--- src/rtl/register_pkg.sv ---
// Shared defaults and sizing helper for the register_pipe chain.
`timescale 1ns/1ps
package register_pkg;
  localparam int DEFAULT_WIDTH = 8;
  localparam int DEFAULT_DEPTH = 4;

  function automatic int count_width(input int depth);
    return $clog2(depth + 1);
  endfunction
endpackage

--- src/rtl/pipe_stage.sv ---
// One register slot of the pipe: loads whenever it is empty or its word is leaving.
`timescale 1ns/1ps
module pipe_stage import register_pkg::*; #(
  parameter int WIDTH = DEFAULT_WIDTH
) (
  input  logic             clk,
  input  logic             reset,
  input  logic [WIDTH-1:0] in_data,
  input  logic             in_valid,
  input  logic             dn_ready,
  input  logic             flush,
  output logic [WIDTH-1:0] out_data,
  output logic             out_valid,
  output logic             up_ready
);
  logic [WIDTH-1:0] data_q, data_d;
  logic             valid_q, valid_d;

  assign up_ready  = dn_ready || !valid_q;
  assign out_data  = data_q;
  assign out_valid = valid_q;

  always_comb begin
    data_d  = data_q;
    valid_d = valid_q;
    if (up_ready) begin
      data_d  = in_data;
      valid_d = in_valid;
    end
    if (flush) valid_d = 1'b0;
  end

  always_ff @(posedge clk or negedge reset) begin
    if (!reset) begin
      data_q  <= '0;
      valid_q <= 1'b0;
    end else begin
      data_q  <= data_d;
      valid_q <= valid_d;
    end
  end
endmodule

--- src/rtl/register_pipe.sv ---
// DEPTH-stage bubble-collapsing register pipe with valid/ready at both ends,
// synchronous flush and a registered occupancy count.
`timescale 1ns/1ps
module register_pipe import register_pkg::*; #(
  parameter int WIDTH = DEFAULT_WIDTH,
  parameter int DEPTH = DEFAULT_DEPTH
) (
  input  logic                          clk,
  input  logic                          reset,
  input  logic [WIDTH-1:0]              in_word,
  input  logic                          in_valid,
  output logic                          in_ready,
  output logic [WIDTH-1:0]              out_word,
  output logic                          out_valid,
  input  logic                          out_ready,
  input  logic                          flush,
  output logic [count_width(DEPTH)-1:0] count
);
  localparam int CW = count_width(DEPTH);

  logic [DEPTH:0][WIDTH-1:0] data_pipe;
  logic [DEPTH:0]            vld_pipe;
  logic [CW-1:0]             count_q, count_d;
  logic                      in_xfer, out_xfer;

  assign data_pipe[0] = in_word;
  assign vld_pipe[0]  = in_valid;

  // Each scope owns its ready wire so the ripple runs through distinct nets.
  for (genvar i = 0; i < DEPTH; i++) begin : g_stage
    logic rdy_up, rdy_dn;
    if (i == DEPTH - 1) begin : g_last
      assign rdy_dn = out_ready;
    end else begin : g_mid
      assign rdy_dn = g_stage[i+1].rdy_up;
    end

    pipe_stage #(.WIDTH(WIDTH)) u_stage (
      .clk      (clk),
      .reset    (reset),
      .in_data  (data_pipe[i]),
      .in_valid (vld_pipe[i]),
      .dn_ready (rdy_dn),
      .flush    (flush),
      .out_data (data_pipe[i+1]),
      .out_valid(vld_pipe[i+1]),
      .up_ready (rdy_up)
    );
  end

  assign in_ready  = g_stage[0].rdy_up && !flush;
  assign out_word  = data_pipe[DEPTH];
  assign out_valid = vld_pipe[DEPTH];
  assign in_xfer   = in_valid && in_ready;
  assign out_xfer  = out_valid && out_ready;
  assign count     = count_q;

  always_comb begin
    count_d = count_q;
    if (flush)                    count_d = '0;
    else if (in_xfer && !out_xfer) count_d = count_q + CW'(1);
    else if (out_xfer && !in_xfer) count_d = count_q - CW'(1);
  end

  always_ff @(posedge clk or negedge reset) begin
    if (!reset) count_q <= '0;
    else        count_q <= count_d;
  end
endmodule

--- config.mk ---
export PLATFORM = ihp-sg13g2
export DESIGN_NAME = register_pipe
export DESIGN_NICKNAME = d
export VERILOG_FILES = /design/src/rtl/register_pkg.sv /design/src/rtl/pipe_stage.sv /design/src/rtl/register_pipe.sv
export SDC_FILE = /design/constraint.sdc
export NUM_CORES = 1
export LEC_CHECK = 0
export ABC_AREA = 1
export ABC_CLOCK_PERIOD_IN_PS = 1600
export BUFFER_PORTS_ARGS = -buffer_cell sg13g2_buf_4
export CAP_MARGIN = 5
export CORE_UTILIZATION = 55
export CTS_CLUSTER_DIAMETER = 100
export DETAILED_ROUTE_END_ITERATION = 16
export PLACE_DENSITY = 0.8
export REMOVE_ABC_BUFFERS = 1
export SETUP_SLACK_MARGIN = 0.5
export SLEW_MARGIN = 20
export SYNTH_ARGS = -nofsm -noshare
export SYNTH_HDL_FRONTEND = slang
export SYNTH_SLANG_ARGS = --single-unit
--- constraint.sdc ---
create_clock -name clk -period 1.6 [get_ports clk]
set_clock_uncertainty 0.15 [all_clocks]
set_input_delay 0.24 -clock clk [delete_from_list [all_inputs] [get_ports clk]]
set_output_delay 0.24 -clock clk [all_outputs]
set_load 0.005 [all_outputs]
==> run metrics, run 1 <==
layout cell share with drive strength beyond 1=27.6%; DRC=0; CTS Buf Count=9; commonest cells after routing, fill and taps aside=dfrbpq_1 (38), buf_4 (35), nand2_1 (22); Design Power=2.00 mW; number of DRC markers in iteration 0=83; die height=around 110 um; Final HPWL DP=between 3000 and 4000 um; number of global-route vias before repair=approximately 1,100; Worst R2R Start=g_stage[3].u_stage.out_valid; Critical Path RT=between 1.5 and 2 ns; Final setup viols=0; Max Clk Rate=806 MHz; fin crit share=77.5%; average size of a mapped cell=between 15 and 20 um^2; Sequential Area=between 1500 and 2000 um^2; tapcell count=0; sequential area share after synthesis=around 63%; leakage=128 nW; first-pass GRT wire length=~7000 um; number of synthesized register bits=39; crit-path cells=nand3_1, nor3_2, nor3_1, nor2_1, a21oi_1, or2_1, nand2_1, nand2_1; pin count of the biggest net entering global routing=9; Syn Inst Count=between 150 and 200; RSZ-0062 raised after global routing=true; P per Cell Area=about 530 nW/um^2; Die Width=about 110 um; Ports=26; CTS tree=done; fin cells=about 200; routed via count=between 1,000 and 1,500; Netlist cell types=20; per-cell routed wire length=about 24 um; Multi-input gate area=between 800 and 900 um^2; die area=between 10,000 and 15,000 um^2; H-tree levels=3; initial core utilization=between 50% and 60%; Worst-Skew Late Latency=~0.22 ns; ANT cells=0; row cnt=19; grt total ovfl=0; final net count=about 210; Sink Count=39; Worst setup SP type=flop; critical-path maximum fanout=4; Critical Path Source=g_stage[3].u_stage.out_valid; Max VDD drop=0.00324 V; IO buf count=25; Setup CP Type=reg -> reg; core area=5270 um^2; final hold violations=0; clock tree buffer depth=2; worst hold-check slack=~0.013 ns; Final Max Slew Viols=0; Max transition margin=approximately 92%; Worst Path Arrival=about 1.2 ns; DR pass1 iterations=4; worst-margin pin slew=around 0.21 ns; Synth Cell Area=around 3000 um^2; slowest CP cell=dfrbpq_2; FF-to-FF End=count[2]; most common cell after layout, fill and taps aside=dfrbpq_1; clk slew on worst S/H paths=0.04 ns; Critical Path End Type=flop; area growth from synthesis to layout=23.4%; cells on worst reg2reg path=8; outcome=finished, final reports clean; max incr delay on CP=0.20 ns; Post-Place Cells=181; CTS Root Cell=buf_4; largest cells by area after synthesis=dfrbpq_1 (63%), mux2_1 (9.6%), nand2_1 (6.0%); routed wire length=4730 um; # Max-Cap Violations=0; pins over their fanout limit=0; Total GRT Usage=5.59%; fill cell count=~220; antenna viol nets, final=0; initial antenna violation count=0; Hold Crit Class=in -> reg; Worst Setup EP=count[2]; Synth top area share=about 63%; vias per inst=just under 6; Synth area leader=dfrbpq_1; reg2reg setup slack=between 0.3 and 0.4 ns; most frequent cell on the critical path=nand2_1; min cycle time layout=around 1.2 ns; gpl congestion=0.487; synth warn=1
==> state kept, by name (all words and copies together), names as in the netlist <==
name / count
g_stage.u_stage.out_valid: 4
g_stage.u_stage.out_data: 32
count: 3
==> per-stage QoR <==
step | setup WS (ns) | TNS, ns | area, um^2 | util [%]
after floorplan | -0.117 | -0.253 | 2900 | -
after global placement | 0.317 | 0 | 3350 | 63.6
after detailed placement | 0.257 | 0 | 3350 | 63.6
after CTS | 0.404 | 0 | 3550 | 67.2
after global routing | 0.271 | 0 | 3730 | 70.7
final | 0.360 | 0 | 3730 | 70.7
==> routing by layer <==
| metal | GRT usage (%) | wire length (um) |
|---|---|---|
| Metal2 | 16.1 | 2750 |
| Metal3 | 7.46 | 1790 |
| Metal4 | 0 | 185 |
| Metal5 | 0 | 0 |
==> layout make-up <==
class	count	area share, %
flip-flops and latches	39	51.3
multi-input cells	83	23.7
repair buffers	46	18.2
clock buffers	9	3.50
inverters	21	3.16
clock inverters	1	0.146
==> synthesized netlist by cell type <==
library cell  instances
nor2_2                2
inv_2                 1
inv_1                20
nor3_1                1
o21ai_1              18
buf_2                 1
or2_1                 1
xnor2_1               1
buf_1                 9
mux2_1               16
a21oi_1               6
nor2_1                6
nand4_1               2
nand3_1               2
nor3_2                1
nand2_1              25
buf_8                 1
buf_4                 2
dfrbpq_1             39
nand3b_1              2
==> power by group <==
group / total, mW / switching, mW / internal (mW)
clock: 0.416 / 0.208 / 0.208
sequential: 1.40 / 0.0300 / 1.37
combinational: 0.180 / 0.0848 / 0.0948
==> logic make-up after synthesis <==
| group | count (synthesis) | synth area share (%) |
|---|---|---|
| muxes | 16 | 9.60 |
| and+or+nand+nor | 42 | 11.5 |
| AOI/OAI and AO/OA | 24 | 7.20 |
| xor gates and xnor gates | 1 | 0.480 |
| buffers and inverters | 34 | 8.04 |
| DFF | 39 | 63.2 |
==> how the worst min path moves through the flow <==
stage,slack [ns],depth (start not counted),to,from
final,0.01,2,g_stage[0].u_stage.out_valid,flush
after global routing,-0.003,2,g_stage[0].u_stage.out_valid,flush
after detailed placement,0.13,2,g_stage[1].u_stage.out_data[0],g_stage[1].u_stage.out_data[0]
after floorplan,0.12,2,g_stage[1].u_stage.out_data[0],g_stage[1].u_stage.out_data[0]
after CTS,0.009,2,g_stage[0].u_stage.out_valid,flush
after global placement,0.13,2,g_stage[1].u_stage.out_data[0],g_stage[1].u_stage.out_data[0]
==> timing repair <==
action | CTS | global route
hold buffers | 0 | 0
resized for setup | 8 | 19
endpoints found under the setup margin | 21 | 31
setup buffers | 5 | 3
pin swaps | 5 | 7
==> worst max-delay path: cells and delay by family (launching register included) <==
family,cells,cell delay [ns]
flip-flops,1,0.20
AND/OR/NAND/NOR,7,0.68
AO/OA/AOI/OAI,1,0.10
No activity file was read; power rests on OpenSTA's default activity.
==> run 2, diff against run 1 <==
Settings changed: ABC_CLOCK_PERIOD_IN_PS 1600 to 1100, CORE_UTILIZATION 55 to 50, PLACE_DENSITY 0.8 to 0.77.
Clock period 1.6 ns to 1.1 ns, I/O delays scaled along.
==> run 2 against run 1 <==
The flow now finishes with violations (hold timing, setup timing); power grew 52%; flip-flop and latch count unchanged; non-clock buffer count increased by 30; critical path depth down 3; hold slack got worse by 0.064 ns; sequential share of layout area fell by 5.6 points; clock power up 45%; critical path type is now reg -> out.
==> run metrics, run 2 (synthesis gave the netlist of run 1 again) <==
Cell Area, Placed=approximately 3400 um^2; CTS Buf Count=9; Top delay family on crit path=simple AND/OR/NAND/NOR gates; layout cell share with drive strength beyond 1=about two fifths; routed wire length=between 5000 and 6000 um; part of the power in the clock network=20.0%; per-cell routed wire length=between 20 and 25 um; die height=around 110 um; antenna viol nets, final=0; slowest CP cell=dfrbpq_2; most common cell after layout, fill and taps aside=buf_1; max reg flops=32; Final Cell Area=roughly 4200 um^2; combinational share of power=between 10% and 20%; Worst setup SP type=flop; tapcell count=0; RSZ-0062 raised after global routing=true; Post-Place Cells=190; vias per inst=5.79; # Max-Cap Violations=0; pin count of the biggest net entering global routing=9; min cycle time layout=around 1.2 ns; Hold Crit Class=in -> reg; Max Clk Rate=just over 800 MHz; sequential share of power=around two thirds; gpl congestion=approximately 0.48; WP depth=5; CTS tree=done; fill cell count=between 200 and 250; reg2reg setup slack=-0.10 ns; FF-to-FF End=count[2]; row cnt=20; worst-margin pin slew=0.227 ns; Critical Path Source=g_stage[3].u_stage.out_valid; core area=around 6000 um^2; DR pass1 iterations=4; Sequential Area=between 1500 and 2000 um^2; P per Cell Area=between 700 and 800 nW/um^2; Final Max Slew Viols=0; Ports=26; max incr delay on CP=0.20 ns; Multi-input gate area=949 um^2; setup ws final=-0.118 ns; Worst-Skew Late Latency=between 0.2 and 0.25 ns; CTS Root Cell=buf_4; clk slew on worst S/H paths=approximately 0.04 ns; ANT cells=0; leakage=~140 nW; Final setup viols=30; H-tree levels=3; Worst Setup EP=in_ready; Total GRT Usage=approximately 6.3%; grt total ovfl=0; initial antenna violation count=0; initial core utilization=51.7%; commonest cells after routing, fill and taps aside=buf_1 (32), dfrbpq_1 (26), buf_4 (23); fin cells=229; Setup CP Type=reg -> out; number of global-route vias before repair=1,329; critical-path maximum fanout=4; final hold violations=8; final net count=between 200 and 250; DRC=0; Buf/Inv on CP=2; Critical Path RT=0.78 ns; net switching power=0.497 mW; worst hold-check slack=-0.0511 ns; number of DRC markers in iteration 0=93; outcome=complete, but fails checks; cells on worst reg2reg path=9; crit-path cells=nand3_1, nor3_2, buf_1, nor2_2, buf_4; die area=~13,000 um^2; Die Width=~110 um; Sink Count=39; clock tree buffer depth=2; area growth from synthesis to layout=40.2%; Critical Path End Type=output pin; Worst R2R Start=g_stage[3].u_stage.out_valid; failing checks=hold timing, setup timing; switch share=around 16%; Final HPWL DP=~3600 um; fin crit share=111%; Worst Path Arrival=0.90 ns; pins over their fanout limit=0; Max transition margin=between 90% and 100%; IO buf count=25; routed via count=~1,300; Max VDD drop=about 0.0048 V; first-pass GRT wire length=around 8600 um; P_int=between 2 and 3 mW
## run 2: layout make-up
type                    count  area share [%]
flip-flops and latches     39            45.7
repair buffers             76            26.0
multi-input cells          83            22.4
clock buffers               9            3.08
inverters                  21            2.78
clock inverters             1           0.128
## run 2: routing by layer
layer,GRT usage (%),wire length (um)
Metal5,0,0
Metal4,0,217
Metal3,8.32,2100
Metal2,18.3,3360
## run 2: what timing repair did
| action | in CTS | in global routing |
|---|---|---|
| gates resized for setup | 66 | 14 |
| pin swaps | 4 | 7 |
| endpoints found under the hold margin | 8 | 10 |
| setup buffers | 21 | 8 |
| endpoints found under the setup margin | 55 | 52 |
## run 2: how the worst min path moves through the flow
stage	slack (ns)	end	cells past startpoint	start
6_report	-0.05	g_stage[0].u_stage.out_data[3]	3	in_word[3]
5_1_grt	-0.06	g_stage[0].u_stage.out_data[6]	3	in_word[6]
4_1_cts	-0.05	g_stage[0].u_stage.out_data[3]	3	in_word[3]
3_5_place_dp	0.13	g_stage[1].u_stage.out_data[3]	2	g_stage[1].u_stage.out_data[3]
3_3_place_gp	0.13	g_stage[1].u_stage.out_data[5]	2	g_stage[1].u_stage.out_data[5]
2_1_floorplan	0.07	g_stage[0].u_stage.out_valid	1	flush
## run 2: power by group through the flow
stage	clock network, mW	registers, mW	logic (mW)
after floorplan	0	2.04	0.107
after global placement	0	2.05	0.236
after detailed placement	0	2.05	0.251
after CTS	0.617	2.05	0.341
after global routing	0.667	2.06	0.402
final	0.605	2.05	0.369
## run 2: worst register-to-register path, stage by stage, from the launching register on
cell	delay (ns)
dfrbpq_2	0.20
nand3_1	0.12
nor3_2	0.11
buf_1	0.10
o21ai_1	0.06
nand2_1	0.06
nand2_2	0.08
a21oi_1	0.11
nand2_1	0.07
nand2_1	0.04
## run 2: per-stage QoR
step	hold slack, ns	power, mW	worst slack (ns)	setup TNS (ns)	utilization (%)
after floorplan	0.0677	2.15	-0.612	-7.48	-
after global placement	0.129	2.28	-0.0601	-0.292	58.6
after detailed placement	0.131	2.30	-0.127	-0.865	58.6
after CTS	-0.0539	3.01	-0.0940	-0.268	70.1
after global routing	-0.0638	3.13	-0.186	-3.31	72.5
final	-0.0511	3.03	-0.118	-1.61	72.5
